<file path="config.mk">
export PLATFORM = asap7
export DESIGN_NAME = stack_arbiter
export DESIGN_NICKNAME = d
export VERILOG_FILES = /design/src/rtl/stack_pkg.sv /design/src/rtl/stack_mem.sv /design/src/rtl/stack_arbiter.sv
export SDC_FILE = /design/constraint.sdc
export NUM_CORES = 1
export LEC_CHECK = 0
export BUFFER_PORTS_ARGS = -buffer_cell BUFx3_ASAP7_75t_R
export CORE_MARGIN = 3
export CORE_UTILIZATION = 40
export CORNER = BC
export CTS_BUF_LIST = BUFx4_ASAP7_75t_R
export CTS_CLUSTER_SIZE = 12
export DETAILED_ROUTE_END_ITERATION = 16
export HOLD_SLACK_MARGIN = 8.0
export PLACE_DENSITY = 0.55
export SLEW_MARGIN = 20
export SYNTH_ARGS = -nofsm -noshare
export SYNTH_HDL_FRONTEND = slang
export SYNTH_SLANG_ARGS = --single-unit
</file>
<file path="constraint.sdc">
# times in ps, capacitances in fF
create_clock -name clk -period 245 [get_ports clk]
set_input_delay 24.5 -clock clk [delete_from_list [all_inputs] [get_ports clk]]
set_output_delay 24.5 -clock clk [all_outputs]
set_load 2 [all_outputs]
</file>
<file path="src/rtl/stack_pkg.sv">
// Shared definitions for the arbitrated stack: default geometry, FSM states,
// operation encoding and the round-robin pick rule.
package stack_pkg;

    localparam int DW    = 4;
    localparam int DEPTH = 16;

    typedef enum logic [1:0] {
        IDLE = 2'd0,
        EXEC = 2'd1,
        RESP = 2'd2
    } state_e;

    localparam logic OP_PUSH = 1'b1;
    localparam logic OP_POP  = 1'b0;

    // B wins when it is the only requester or when it holds priority
    function automatic logic arb_pick_b(input logic a, input logic b, input logic prio_b);
        return b & (~a | prio_b);
    endfunction

endpackage

</file>
<file path="src/rtl/stack_mem.sv">
// DEPTH x DW register file backing the stack: one synchronous write port,
// one combinational read port, contents intentionally not reset.
module stack_mem #(
    parameter int DW    = stack_pkg::DW,
    parameter int DEPTH = stack_pkg::DEPTH
) (
    input  logic                       clk,
    input  logic                       i_we,
    input  logic [$clog2(DEPTH)-1:0]   i_waddr,
    input  logic [DW-1:0]              i_wdata,
    input  logic [$clog2(DEPTH)-1:0]   i_raddr,
    output logic [DW-1:0]              o_rdata
);

    logic [DW-1:0] r_mem [DEPTH];

    // Write port
    always_ff @(posedge clk) begin
        if (i_we) begin
            r_mem[i_waddr] <= i_wdata;
        end
    end

    assign o_rdata = r_mem[i_raddr];

endmodule

</file>
<file path="src/rtl/stack_arbiter.sv">
// Two-requester round-robin front end for a LIFO stack. IDLE samples requests,
// EXEC performs the push or pop, RESP reports completion with err/dataout.
module stack_arbiter #(
    parameter int DW    = stack_pkg::DW,
    parameter int DEPTH = stack_pkg::DEPTH
) (
    input  logic                     clk,
    input  logic                     rst,
    input  logic                     req_a,
    input  logic                     req_b,
    input  logic                     rw_a,
    input  logic                     rw_b,
    input  logic [DW-1:0]            datain_a,
    input  logic [DW-1:0]            datain_b,
    output logic                     gnt_a,
    output logic                     gnt_b,
    output logic                     done_a,
    output logic                     done_b,
    output logic [DW-1:0]            dataout,
    output logic                     err,
    output logic [$clog2(DEPTH):0]   count,
    output logic                     full,
    output logic                     empty
);
    import stack_pkg::*;

    localparam int CW = $clog2(DEPTH) + 1;
    localparam int AW = $clog2(DEPTH);
    localparam logic [CW-1:0] PTR_MAX = CW'(DEPTH);

    logic [1:0]    r_sync;
    logic          w_rst_n;
    state_e        r_state;
    logic [CW-1:0] r_ptr;
    logic          r_prio_b;
    logic          r_win_b;
    logic          r_op;
    logic [DW-1:0] r_data;
    logic          r_gnt_a;
    logic          r_gnt_b;
    logic          r_done_a;
    logic          r_done_b;
    logic [DW-1:0] r_dataout;
    logic          r_err;

    logic          w_pick_b;
    logic          w_full;
    logic          w_empty;
    logic          w_we;
    logic [AW-1:0] w_waddr;
    logic [AW-1:0] w_raddr;
    logic [DW-1:0] w_rdata;

    // Reset synchroniser: assertion is immediate, release waits two clk edges
    always_ff @(posedge clk or negedge rst) begin
        if (!rst) begin
            r_sync <= 2'b00;
        end else begin
            r_sync <= {r_sync[0], 1'b1};
        end
    end

    assign w_rst_n  = r_sync[1];
    assign w_pick_b = arb_pick_b(req_a, req_b, r_prio_b);
    assign w_full   = (r_ptr == PTR_MAX);
    assign w_empty  = (r_ptr == {CW{1'b0}});
    assign w_we     = (r_state == EXEC) && (r_op == OP_PUSH) && !w_full;
    assign w_waddr  = AW'(r_ptr);
    assign w_raddr  = AW'(r_ptr - CW'(1));

    stack_mem #(
        .DW    (DW),
        .DEPTH (DEPTH)
    ) u_mem (
        .clk     (clk),
        .i_we    (w_we),
        .i_waddr (w_waddr),
        .i_wdata (r_data),
        .i_raddr (w_raddr),
        .o_rdata (w_rdata)
    );

    // Transaction FSM with arbitration, pointer update and registered strobes
    always_ff @(posedge clk or negedge w_rst_n) begin
        if (!w_rst_n) begin
            r_state   <= IDLE;
            r_ptr     <= {CW{1'b0}};
            r_prio_b  <= 1'b0;
            r_win_b   <= 1'b0;
            r_op      <= OP_POP;
            r_data    <= {DW{1'b0}};
            r_gnt_a   <= 1'b0;
            r_gnt_b   <= 1'b0;
            r_done_a  <= 1'b0;
            r_done_b  <= 1'b0;
            r_dataout <= {DW{1'b0}};
            r_err     <= 1'b0;
        end else begin
            case (r_state)
                IDLE: begin
                    if (req_a || req_b) begin
                        r_state <= EXEC;
                        r_win_b <= w_pick_b;
                        r_op    <= w_pick_b ? rw_b : rw_a;
                        r_data  <= w_pick_b ? datain_b : datain_a;
                        r_gnt_a <= !w_pick_b;
                        r_gnt_b <= w_pick_b;
                    end else begin
                        r_state <= IDLE;
                    end
                end
                EXEC: begin
                    r_state  <= RESP;
                    r_gnt_a  <= 1'b0;
                    r_gnt_b  <= 1'b0;
                    r_done_a <= !r_win_b;
                    r_done_b <= r_win_b;
                    if (r_op == OP_PUSH) begin
                        if (w_full) begin
                            r_err <= 1'b1;
                        end else begin
                            r_ptr <= r_ptr + CW'(1);
                            r_err <= 1'b0;
                        end
                    end else begin
                        // An empty pop reports zero rather than stale data
                        if (w_empty) begin
                            r_err     <= 1'b1;
                            r_dataout <= {DW{1'b0}};
                        end else begin
                            r_ptr     <= r_ptr - CW'(1);
                            r_dataout <= w_rdata;
                            r_err     <= 1'b0;
                        end
                    end
                end
                RESP: begin
                    r_state  <= IDLE;
                    r_done_a <= 1'b0;
                    r_done_b <= 1'b0;
                    r_err    <= 1'b0;
                    r_prio_b <= !r_win_b;
                end
                default: begin
                    r_state  <= IDLE;
                    r_gnt_a  <= 1'b0;
                    r_gnt_b  <= 1'b0;
                    r_done_a <= 1'b0;
                    r_done_b <= 1'b0;
                    r_err    <= 1'b0;
                end
            endcase
        end
    end

    assign gnt_a   = r_gnt_a;
    assign gnt_b   = r_gnt_b;
    assign done_a  = r_done_a;
    assign done_b  = r_done_b;
    assign dataout = r_dataout;
    assign err     = r_err;
    assign count   = r_ptr;
    assign full    = w_full;
    assign empty   = w_empty;

endmodule

</file>
-- Word-level counts from Yosys, hierarchy flattened
Memories as Yosys holds them, arrays and structs flattened.
Index checks and enable logic that the tools add are counted.
- add/subtract/negate cells: 2
- equality and inequality tests: 6
- muxes and demuxes: 20
- bitwise operators: 5
- reductions and logical operators: 12
- operator list (kind ; number):
    $mux W5 ; 3
    $pmux W1 S2 ; 5
    $mux W1 ; 9
    $mux W4 ; 2
    $reduce_and A2 Y1 ; 3
    $add A5 B1 Y5 const B ; 1
    $eq A5 B5 Y1 const B ; 1
    $logic_not A5 Y1 ; 1
    $sub A5 B1 Y5 const B ; 1
    $ne A2 B2 Y1 const B ; 2
    $pmux W2 S2 ; 1
    $logic_not A1 Y1 ; 3
    $not A1 Y1 ; 3
    $reduce_and A3 Y1 ; 1
    $eq A2 B1 Y1 const B ; 1
    $eq A2 B2 Y1 const B ; 1
    $logic_and A1 B1 Y1 ; 2
    $logic_not A2 Y1 ; 1
    $ne A2 B1 Y1 const B ; 1
    $and A1 B1 Y1 ; 1
    $logic_or A1 B1 Y1 ; 1
    $or A1 B1 Y1 ; 1
- register bits after elaboration: 25
- memory bits (writable): 64
- bits of input ports: 14
- output and inout port bits: 16
- logic and storage cells: 59
- memories kept: 1
- memory list (memory ; depth ; width ; read ports ; clocked after memory_dff ; write ports ; RTL line ; RTL):
    u_mem.r_mem ; 16 ; 4 ; 1 ; 0 ; 1 ; stack_mem.sv:15 ; logic [DW-1:0] r_mem [DEPTH];

-- Logic depth before layout (Yosys ltp)
Gate-level depths: netlist (run 1).
- depth after elaboration: 6
- mapped depth: 8
- depth with buffers taken out: 6

-- Modules after synthesis
A second synthesis (run 1) with hierarchy kept.
- cell total of the unflattened synthesis: 487
- area, all modules: 65.143 µm²
- modules (own cells, without submodules) (module ; times used ; cells each ; area each (µm²) ; seq. area each (µm²)):
    stack_mem ; 1 ; 362 ; 46.423 ; 18.662
    stack_arbiter ; 1 ; 125 ; 18.721 ; 9.477

-- Least setup slack after synthesis (run 1)
No wires, ideal clock.
- path kind: register to register
- start: register r_ptr[3], in the netlist count[3]
- end: memory u_mem.r_mem[4][0]
- library setup time: 15.0 ps
- arrival time: 192.3 ps
- required time: 230.0 ps
- path slack: 37.7 ps
- stages on the path, launching flop included: 9
- path buffers: 3
- clock period less this slack: 207.3 ps
- path through: DFFASRHQNx1 -> BUFx6f -> AND4x2 -> BUFx6f -> AOI21x1 -> NAND2x2 -> BUFx6f -> OR4x2 -> AOI21x1
- word-level cells in the longest chain between the ends: 5
- ends and longest elaborated chain (what ; RTL line ; RTL):
    start: declaration ; stack_arbiter.sv:34 ; logic [CW-1:0] r_ptr;
    start signal: assignment ; stack_arbiter.sv:87 ; r_ptr <= {CW{1'b0}};
    start signal: assignment ; stack_arbiter.sv:122 ; r_ptr <= r_ptr + CW'(1);
    start signal: assignment ; stack_arbiter.sv:131 ; r_ptr <= r_ptr - CW'(1);
    $eq A5 B5 Y1 ; stack_arbiter.sv:65 ; assign w_full = (r_ptr == PTR_MAX);
    $logic_not A1 Y1 ; stack_arbiter.sv:67 ; assign w_we = (r_state == EXEC) && (r_op == OP_PUSH) && !w_full;
    $logic_and A1 B1 Y1 ; stack_arbiter.sv:67 ;
    $mux W1 ; stack_mem.sv:19 ; if (i_we) begin
    $mux W1 (implied by the code) ; stack_mem.sv:20 ; r_mem[i_waddr] <= i_wdata;
    end: declaration ; stack_mem.sv:15 ;
Parallel ways exist; a longest one is shown, timed or not.

-- Worst setup path after layout (run 1)
- start: register r_ptr[1], in the netlist count[1]
- end: output port empty
- word-level cells in the longest chain between the ends: 1
- ends and longest elaborated chain (what ; RTL line ; RTL):
    $logic_not A5 Y1 ; stack_arbiter.sv:66 ; assign w_empty = (r_ptr == {CW{1'b0}});
    end: declaration ; stack_arbiter.sv:23 ; output logic empty
Every way passes these cells.

==> results of run 1 <==
## final timing paths
path	startpoint	end	slack, ps	depth (start not counted)
setup / recovery	count[1]$_DFFE_PN0P_	empty	15	5
hold / removal	req_a	gnt_b$_DFFE_PN0P_	17	5
setup reg to reg	count[0]$_DFFE_PN0P_	dataout[1]$_DFFE_PN0P_	28	7
hold reg to reg	r_sync[0]$_DFF_PN0_	r_sync[1]$_DFF_PN0_	32	1
max in group asynchronous	r_sync[1]$_DFF_PN0_	dataout[1]$_DFFE_PN0P_	154	1
min in group asynchronous	rst	r_sync[1]$_DFF_PN0_	20	6
## kinds of logic after synthesis
logic type / share of synthesized area
flip-flops: 0.4145
buffers and inverters: 0.09257
AO/OA/AOI/OAI: 0.2277
AND/OR/NAND/NOR: 0.2431
other: 0.0006443
XOR/XNOR: 0.02148
## metrics by stage
| step | utilization | power (mW) |
|---|---|---|
| 2_1_floorplan | - | 2.499 |
| 3_3_place_gp | 0.4395 | 2.715 |
| 3_5_place_dp | 0.4395 | 2.724 |
| 4_1_cts | 0.4574 | 3.034 |
| 5_1_grt | 0.4574 | 3.132 |
| 6_report | 0.4574 | 3.025 |
## timing repair
action | 4_1_cts | 5_1_grt
hold buffers | 22 | 0
resized for setup | 0 | 0
endpoints found under the hold margin | 9 | 0
## cell usage after synthesis, types with 2 or more instances
master | count | share of area
AOI211x1 | 3 | 0.0077
INVx1 | 65 | 0.042
NAND2x1 | 50 | 0.064
XNOR2x2 | 8 | 0.019
BUFx3 | 5 | 0.0064
AO32x1 | 3 | 0.0052
AND2x2 | 31 | 0.040
BUFx2 | 32 | 0.034
DFFASRHQNx1 | 25 | 0.14
OA21x2 | 25 | 0.038
NAND2x2 | 2 | 0.0043
OR5x1 | 3 | 0.0052
NOR2x1 | 5 | 0.0064
OR3x1 | 11 | 0.014
OR2x2 | 4 | 0.0052
AO21x1 | 11 | 0.014
OR4x2 | 7 | 0.012
OR4x1 | 3 | 0.0045
OA211x2 | 35 | 0.060
DFFHQNx1 | 64 | 0.27
AOI21x1 | 58 | 0.10
AND4x1 | 40 | 0.060
BUFx6f | 3 | 0.0064
BUFx4f | 2 | 0.0034
AND3x1 | 16 | 0.021
## layout by cell type, fill, tap and decap left out
cell         instances
AND2x2              31
AND2x4               1
AND3x1              16
AND4x1              40
AND4x2               1
AO21x1              11
AO21x2               1
AO32x1               3
AOI211x1             3
AOI21x1             58
BUFx2               22
BUFx3               44
BUFx4                9
BUFx6f               1
DFFASRHQNx1         25
DFFHQNx1            64
INVx1               67
INVx2                3
INVx4                2
NAND2x1             50
NAND2x2              2
NOR2x1               5
NOR3x1               1
OA211x2             35
OA21x2              25
OAI21x1              1
OR2x2                4
OR3x1               11
OR4x1                3
OR4x2                7
OR5x1                3
TIEHIx1             26
XNOR2x1              1
XNOR2x2              8
## power by group
| group | total (mW) | switching (mW) | internal [mW] |
|---|---|---|---|
| Clock | 0.288 | 0.189 | 0.0989 |
| Sequential | 1.20 | 0.254 | 0.951 |
| Combinational | 1.53 | 0.802 | 0.730 |
## registers in the layout (all words and copies together), names as in the netlist
register     cells
u_mem.r_mem     64
r_state          2
r_win_b          1
r_data           4
count            5
gnt_b            1
done_b           1
gnt_a            1
dataout          4
done_a           1
err              1
r_prio_b         1
r_sync           2
r_op             1
## worst max-delay path, stage by stage, from the launching register on
cell and delay (ps):
DFFASRHQNx1 50, AND4x2 31, BUFx3 21, NAND2x1 18, INVx1 17, BUFx3 17
## cell type report
class,count,area (sq um)
Clock buffer,9,0.9185
Sequential cell,89,28.14
Tie cell,26,1.137
Timing Repair Buffer,67,5.599
Multi-Input combinational cell,321,33.42
Tap cell,94,2.741
Inverter,65,2.843
Fill cell,854,89.23
Clock inverter,7,0.4374
## metal layers
layer  GRT usage  vias up  wire length (um)
M7             0        -                 0
M6             0        0                 0
M5       0.01029        0                23
M4       0.02331       27               144
M3        0.1007      209               737
M2        0.1103     2601               608
M1             -     1863                 -
==> flow_summary_export.csv, run 1 <==
group,metric,value,unit
timing,fmax,4350,MHz
place,place_area,72.27,sq um
global_route,grt_overflow,0,
global_route,grt_pass1_vias,4355,
setup_path,setup.worst_path.end_class,"output port",
timing,finClkSkew,2.899,ps
cells_and_area,drive_above_1_share,0.3356,
route,wl,1.514,mm
synth,synth.distinct_cells,32,
synth,synth.avg_cell_area,0.1311,sq um
die,rows,47,
cts,worstSkewPairLatency,49,ps
route,vias,4700,
timing,fin_crit,229.9,ps
timing,holdWs,16.55,ps
cells_and_area,area_growth,10.83,%
synth,yosysSeqAreaShare,0.4145,
pwr,powerDensity,40210,mW/mm^2
cts,cts_tree,"done",
synth,syn_area,67.88,sq um
timing,fin_ws,15.10,ps
setup_path,cp.required,221,ps
timing,tns,0,ps
setup_path,crit_path_start_kind,"flop",
setup_path,cp_max_fo,9,
route,first_iter_violations,123,
cells_and_area,finalNetCount,593,
cts,numCtsBuffers,9,
hold_path,hp-class,"input port to flop",
timing,report.final.slew_viol_count,0,
route,post_drt_wl_per_cell,2.233,um
place,post-place-ws,35.31,ps
global_route,grt_max_degree,45,
route,ant_nets,0,
die,dieWidth,19.03,um
place,dp.cells,640,
outcome,status,"completed",
cells_and_area,layout.cells.non_filler,678,
die,dieArea,362.0,sq um
timing,worstMarginPinSlew,150.4,ps
pwr,p_leak,44.02,nW
synth,synthCells,518,
global_route,grtUsageTotal,0.05051,
synth,yosys_warnings,1,
cts,clock-root-buffer,"BUFx4",
cts,htree_levels,3,
setup_path,cp.arrival,205,ps
setup_path,critical_path_class,"flop to output port",
pwr,vdd_drop_max,0.006266,V
place,hpwl,1.108,mm
die,core,164.5,sq um
timing,grt_setup_unrepaired,"no",
route,firstDrtPassIters,4,
place,io_buffers,29,
route,drc,0,
cells_and_area,finalInstanceArea,75.23,sq um
cells_and_area,diodes,0,
die,io-pin-count,30,
synth,async_flop_share,0.2809,
cts,numClockSinks,89,
cts,clk_pin_slew,19,ps
place,place.gp.congestion,0.5338,
cts,postCtsSetupRepairBufs,0,
timing,finalSetupViolations,0,
die,die_h,19.03,um
timing,relSlewSlack,0.5300,
route,avgViaCountPerCell,6.932,
synth,ys_ff_latch,89,
synth,synth_top_flop_cell,"DFFHQNx1",
die,start_util,0.4128,
cts,cts_max_path_buffers,2,
timing,hold_viol,0,
flow_run,maxCapViolCount,0,
global_route,grt_pass1_wl,2.333,mm
timing,period_share,0.9384,
Power figures use the tool's default switching activity.
==> inputs of run 2 (changes only) <==
SETUP_SLACK_MARGIN = 50.0   (was default)
==> run 2 against run 1 <==
- total power increased by 7.6%
- worst setup slack improved by 31 ps
- cell count increased by 2.9%
- clock power increased by 6%
- critical path type is now flop to flop
- non-clock buffer count up 14
- global-route usage is 0.14 points higher
- highest routed layer unchanged
- clock skew is 0.89 ps higher
- critical endpoint is now count[3]$_DFFE_PN0P_
- sequential share of layout area shrank 1.8 points
- worst hold slack worse by 5.9 ps
- core utilization is 2.4 points higher
- fmax grew 16%
==> flow_summary_export.csv, run 2 (synthesis results as in run 1) <==
group,metric,value,unit
outcome,status,"completed",
cells_and_area,finalInstanceArea,79.11,sq um
die,io-pin-count,30,
die,start_util,0.4128,
cells_and_area,area_growth,16.54,%
cts,cts_max_path_buffers,2,
route,ant_nets,0,
timing,hold_viol,0,
setup_path,r2r_start,"count[0]$_DFFE_PN0P_",
route,wl,1.597,mm
setup_path,critical_path_class,"flop to flop",
timing,relSlewSlack,0.5154,
setup_path,cp.arrival,234,ps
timing,tns,0,ps
setup_path,max_stage_delay,47,ps
cells_and_area,largest_reg_flops,64,
die,rows,47,
setup_path,critPathBufInv,1,
cells_and_area,diodes,0,
timing,report.final.slew_viol_count,0,
cts,clock-root-buffer,"BUFx4",
route,drc,0,
flow_run,maxCapViolCount,0,
cells_and_area,fillers,848,
cts,worstSkewPairLatency,49,ps
timing,finClkSkew,3.793,ps
place,hpwl,1.091,mm
timing,fmax,5036,MHz
setup_path,reg2regPathDepth,6,
place,io_buffers,29,
setup_path,cp.required,280,ps
setup_path,r2r-end,"count[3]$_DFFE_PN0P_",
cells_and_area,layout.cells.non_filler,698,
timing,grt_setup_unrepaired,"yes",
setup_path,crit_path_start_kind,"flop",
cts,cts_tree,"done",
pwr,vdd_drop_max,0.007686,V
route,avgViaCountPerCell,6.924,
global_route,grt_pass1_wl,2.394,mm
die,die_h,19.03,um
place,dp.cells,639,
timing,worstMarginPinSlew,155.1,ps
route,firstDrtPassIters,4,
cells_and_area,layout_common_cells,"DFFHQNx1 (64), INVx1 (61), AOI21x1 (59)",
route,post_drt_wl_per_cell,2.288,um
setup_path,path_cells,"AND4x2, BUFx3, AOI21x1, AO21x2, OA211x2, XNOR2x1",
route,vias,4833,
cells_and_area,post-route-util,0.4810,
cells_and_area,drive_above_1_share,0.3808,
global_route,grt_max_degree,38,
pwr,powerDensity,41150,mW/mm^2
cts,clk_pin_slew,20,ps
setup_path,slowest_stage,"DFFASRHQNx1",
cts,numClockSinks,89,
setup_path,ff2ff_setup_slack,46,ps
timing,fin_crit,198.6,ps
hold_path,holdPathStages,5,
cts,htree_levels,3,
die,dieArea,362.0,sq um
place,place.gp.congestion,0.5502,
die,core,164.5,sq um
setup_path,crit_family,"compound AO/OA/AOI/OAI gates",
cells_and_area,finalNetCount,613,
hold_path,hp-class,"input port to flop",
global_route,grt_pass1_vias,4421,
timing,period_share,0.8105,
timing,fin_ws,46.42,ps
timing,finalSetupViolations,0,
hold_path,min_from,"datain_b[1]",
cts,numCtsBuffers,9,
route,first_iter_violations,145,
global_route,grtUsageTotal,0.05196,
setup_path,setup.worst_path.end_class,"flop",
pwr,p_leak,47.84,nW
cells_and_area,top_register,"u_mem.r_mem",
place,place_area,72.27,sq um
global_route,grt_overflow,0,
hold_path,hold_path_end,"r_data[1]$_DFFE_PN0P_",
cells_and_area,layout_commonest_cell,"DFFHQNx1",
place,post-place-ws,37.41,ps
setup_path,cp_max_fo,7,
die,dieWidth,19.03,um
[run 2: changes by cell type in the layout (fill, tap and decap cells not counted), moves of 2 or more]
cell,change
AND2x4,+4
INVx2,+2
BUFx2,-5
OR3x2,+3
OR3x1,-3
AND4x2,+3
AND4x1,-3
BUFx3,+4
BUFx4,+4
INVx1,-6
BUFx4f,+2
BUFx12f,+3
BUFx6f,+9
[run 2: timing repair]
item	4_1_cts	5_1_grt
endpoints found under the hold margin	9	0
hold buffers	17	0
gates cloned	5	6
pin swaps	3	18
endpoints found under the setup margin	23	68
gates resized for setup	19	26
setup buffers	10	5
[run 2: layout make-up]
cell class / count / area (sq um) / share of cell area
sequential: 89 / 28.14 / 0.3557
clock buffer: 12 / 1.225 / 0.01548
inverter: 65 / 2.960 / 0.03741
tie: 26 / 1.137 / 0.01438
clock inverter: 4 / 0.2624 / 0.003317
tap: 94 / 2.741 / 0.03465
timing repair buffer: 81 / 8.019 / 0.1014
multi-input combinational: 327 / 34.63 / 0.4377
[run 2: through the flow]
| step | hold slack [ps] | total power, mW |
|---|---|---|
| 3_3_place_gp | 16.91 | 2.710 |
| 3_5_place_dp | 17.05 | 2.719 |
| 4_1_cts | 8.278 | 3.144 |
| 2_1_floorplan | 7.597 | 2.511 |
| 6_report | 10.66 | 3.255 |
| 5_1_grt | 8.595 | 3.364 |
[run 2: worst max-delay path by stage]
stage | start | endpoint | slack (ps) | cells after the start
after global routing | count[0]$_DFFE_PN0P_ | empty | 39 | 5
after floorplan | count[3]$_DFFE_PN0P_ | u_mem.r_mem[14][0]$_DFFE_PP_ | 40 | 8
after detailed placement | count[0]$_DFFE_PN0P_ | u_mem.r_mem[6][2]$_DFFE_PP_ | 37 | 4
after global placement | count[0]$_DFFE_PN0P_ | u_mem.r_mem[6][3]$_DFFE_PP_ | 40 | 4
after CTS | count[0]$_DFFE_PN0P_ | empty | 46 | 5
final | count[0]$_DFFE_PN0P_ | count[3]$_DFFE_PN0P_ | 46 | 6
[run 2: where the power goes]
group	leakage, nW	internal (mW)	switching (mW)
combinational	35.0	0.876	0.874
sequential	11.7	0.951	0.249
clock	1.08	0.123	0.182
total	47.8	1.95	1.30
[run 2: routing by layer]
layer,up-vias,track usage,wire [um]
M7,-,0,0
M6,0,0,0
M5,0,0.01040,30
M4,26,0.02192,156
M3,223,0.1034,763
M2,2673,0.1158,647
M1,1911,-,-
[run 2: worst min-delay path, stage by stage]
cell and delay [ps]:
BUFx2 11, BUFx3 11, INVx1 4, OA211x2 18, AOI21x1 6
==> inputs of run 3 (changes only) <==
PLACE_DENSITY = 0.57   (was 0.55)
clock period = 170 ps   (was 245 ps; I/O delays follow)
==> run 3 against run 2 <==
- clock power grew 46%
- the run now ends with setup timing unresolved
- routed wire length grew 7.1%
- worst hold slack gained 1.6 ps
- count of clock-buffer cells in the layout shrank 3
- sequential cell count is the same
- cell count grew 11%
- die area is the same
- combinational power grew 93%
==> flow_summary_export.csv, run 3 (synthesis results as in run 1) <==
group,metric,value,unit
outcome,status,"complete, but fails checks",
outcome,violations,"setup timing",
timing,fmax,4795,MHz
pwr,powerDensity,60890,mW/mm^2
route,ant_nets,0,
route,avgViaCountPerCell,6.824,
cells_and_area,fillers,863,
setup_path,cp_max_fo,3,
cells_and_area,regArea,28.14,sq um
cts,numCtsBuffers,9,
pwr,p_leak,57.51,nW
cells_and_area,drive_above_1_share,0.4722,
place,hpwl,1.159,mm
timing,fin_crit,208.5,ps
pwr,combPwrFrac,0.622,
timing,worstMarginPinSlew,55.20,ps
timing,grt_setup_unrepaired,"yes",
pwr,p_clk_frac,0.082,
route,firstDrtPassIters,4,
timing,hold_viol,0,
die,dieWidth,19.03,um
pwr,pwr-share-seq,0.296,
pwr,swShare,0.3854,
die,die_h,19.03,um
setup_path,ff2ff_setup_slack,-32,ps
route,wl_m3,847,um
flow_run,maxCapViolCount,0,
cells_and_area,finalNetCount,693,
timing,period_share,1.227,
cts,clock-root-buffer,"BUFx4",
cells_and_area,multi_input_area,35.50,sq um
setup_path,r2r_start,"count[3]$_DFFE_PN0P_",
setup_path,crit_path_start_kind,"flop",
setup_path,setup.worst_path.end_class,"output port",
setup_path,cp.arrival,192,ps
cells_and_area,diodes,0,
timing,report.final.slew_viol_count,0,
die,io-pin-count,30,
pwr,switchingPower,2.093,mW
cts,worstSkewPairLatency,51,ps
timing,relSlewSlack,0.8275,
cts,htree_levels,3,
cts,cts_tree,"done",
place,dp.cells,682,
timing,finalSetupViolations,80,
timing,fin_ws,-38.54,ps
place,place.gp.congestion,0.5700,
cells_and_area,top_register,"u_mem.r_mem",
pwr,internal-power,3.338,mW
global_route,grt_pass1_wl,2.632,mm
route,vias,5309,
place,post-place-ws,-23.06,ps
hold_path,hold_path_end,"gnt_a$_DFFE_PN0P_",
global_route,grt_max_degree,24,
route,post_drt_wl_per_cell,2.199,um
timing,finClkSkew,4.194,ps
die,start_util,0.4128,
die,dieArea,362.0,sq um
route,wl_m4,181,um
route,first_iter_violations,147,
timing,tns,-1928,ps
place,place_area,77.10,sq um
die,core,164.5,sq um
setup_path,cp.required,153,ps
cells_and_area,layout.cells.non_filler,778,
cells_and_area,layout_commonest_cell,"BUFx3",
cts,numClockSinks,89,
route,m2_length,656,um
setup_path,reg2regPathDepth,8,
hold_path,hp-class,"input port to flop",
global_route,grt_pass1_vias,4905,
route,drc,0,
cts,clk_pin_slew,22,ps
global_route,grtUsageTotal,0.05660,
place,io_buffers,29,
cells_and_area,layout_common_cells,"BUFx3 (79), DFFHQNx1 (64), AOI21x1 (58)",
cells_and_area,area_growth,31.40,%
cells_and_area,post-route-util,0.5424,
setup_path,critical_path_class,"flop to output port",
pwr,vdd_drop_max,0.01314,V
setup_path,r2r-end,"u_mem.r_mem[1][2]$_DFFE_PP_",
timing,holdWs,12.23,ps
global_route,grt_overflow,0,
hold_path,min_from,"req_b",
cts,cts_max_path_buffers,2,
pwr,p_total,5.431,mW
cells_and_area,finalInstanceArea,89.20,sq um
cells_and_area,largest_reg_flops,64,
hold_path,holdPathStages,5,
die,rows,47,
route,wl,1.711,mm
==> run 3: cell count changes in the layout (fill, tap and decap cells not counted), sizes merged <==
cell   before  now
AND2       36   39
AOI21      59   58
BUF        93  169
NAND2      53   52
INV        69   72
==> run 3: final cells by class <==
class,instances,share of cell area
Multi-Input combinational cell,328,0.3980
Sequential cell,89,0.3155
Timing Repair Buffer,160,0.1907
Inverter,65,0.03580
Tap cell,94,0.03073
Tie cell,26,0.01275
Clock buffer,9,0.01030
Clock inverter,7,0.006211
==> run 3: timing repair <==
item	4_1_cts	5_1_grt
setup buffers	24	12
cloned	11	3
hold buffers	29	1
pin swaps	51	17
endpoints found under the hold margin	10	2
gates resized for setup	81	13
endpoints found under the setup margin	101	103
==> run 3: power by group through the flow <==
| stage | registers [mW] | logic (mW) | clock network, mW |
|---|---|---|---|
| after global placement | 1.64 | 2.62 | 0 |
| final | 1.61 | 3.38 | 0.445 |
| after CTS | 1.61 | 3.22 | 0.450 |
| after global routing | 1.63 | 3.50 | 0.477 |
| after floorplan | 1.61 | 2.08 | 0 |
| after detailed placement | 1.64 | 2.63 | 0 |
==> run 3: critical path, cell delays in order, from the launching register on <==
cell and delay (ps):
DFFASRHQNx1 46, AND4x2 31, BUFx6f 15, NAND2x2 7, BUFx6f 14, INVx4 6, BUFx6f 11, BUFx6f 11
==> run 3: how the worst max path moves through the flow <==
stage / startpoint / endpoint / slack [ps] / cells past startpoint
floorplan: count[3]$_DFFE_PN0P_ / u_mem.r_mem[14][0]$_DFFE_PP_ / -35 / 8
global route: count[3]$_DFFE_PN0P_ / empty / -46 / 7
finish: count[3]$_DFFE_PN0P_ / empty / -39 / 7
CTS: count[3]$_DFFE_PN0P_ / empty / -40 / 7
detailed placement: count[0]$_DFFE_PN0P_ / dataout[1]$_DFFE_PN0P_ / -23 / 7
global placement: count[2]$_DFFE_PN0P_ / u_mem.r_mem[6][3]$_DFFE_PP_ / -23 / 5
==> run 3: routing by layer <==
| layer | GRT usage | part of all wire |
|---|---|---|
| M2 | 0.1224 | 0.38 |
| M3 | 0.1144 | 0.50 |
| M4 | 0.02641 | 0.11 |
| M5 | 0.01073 | 0.015 |
| M6 | 0 | 0 |
| M7 | 0 | 0 |
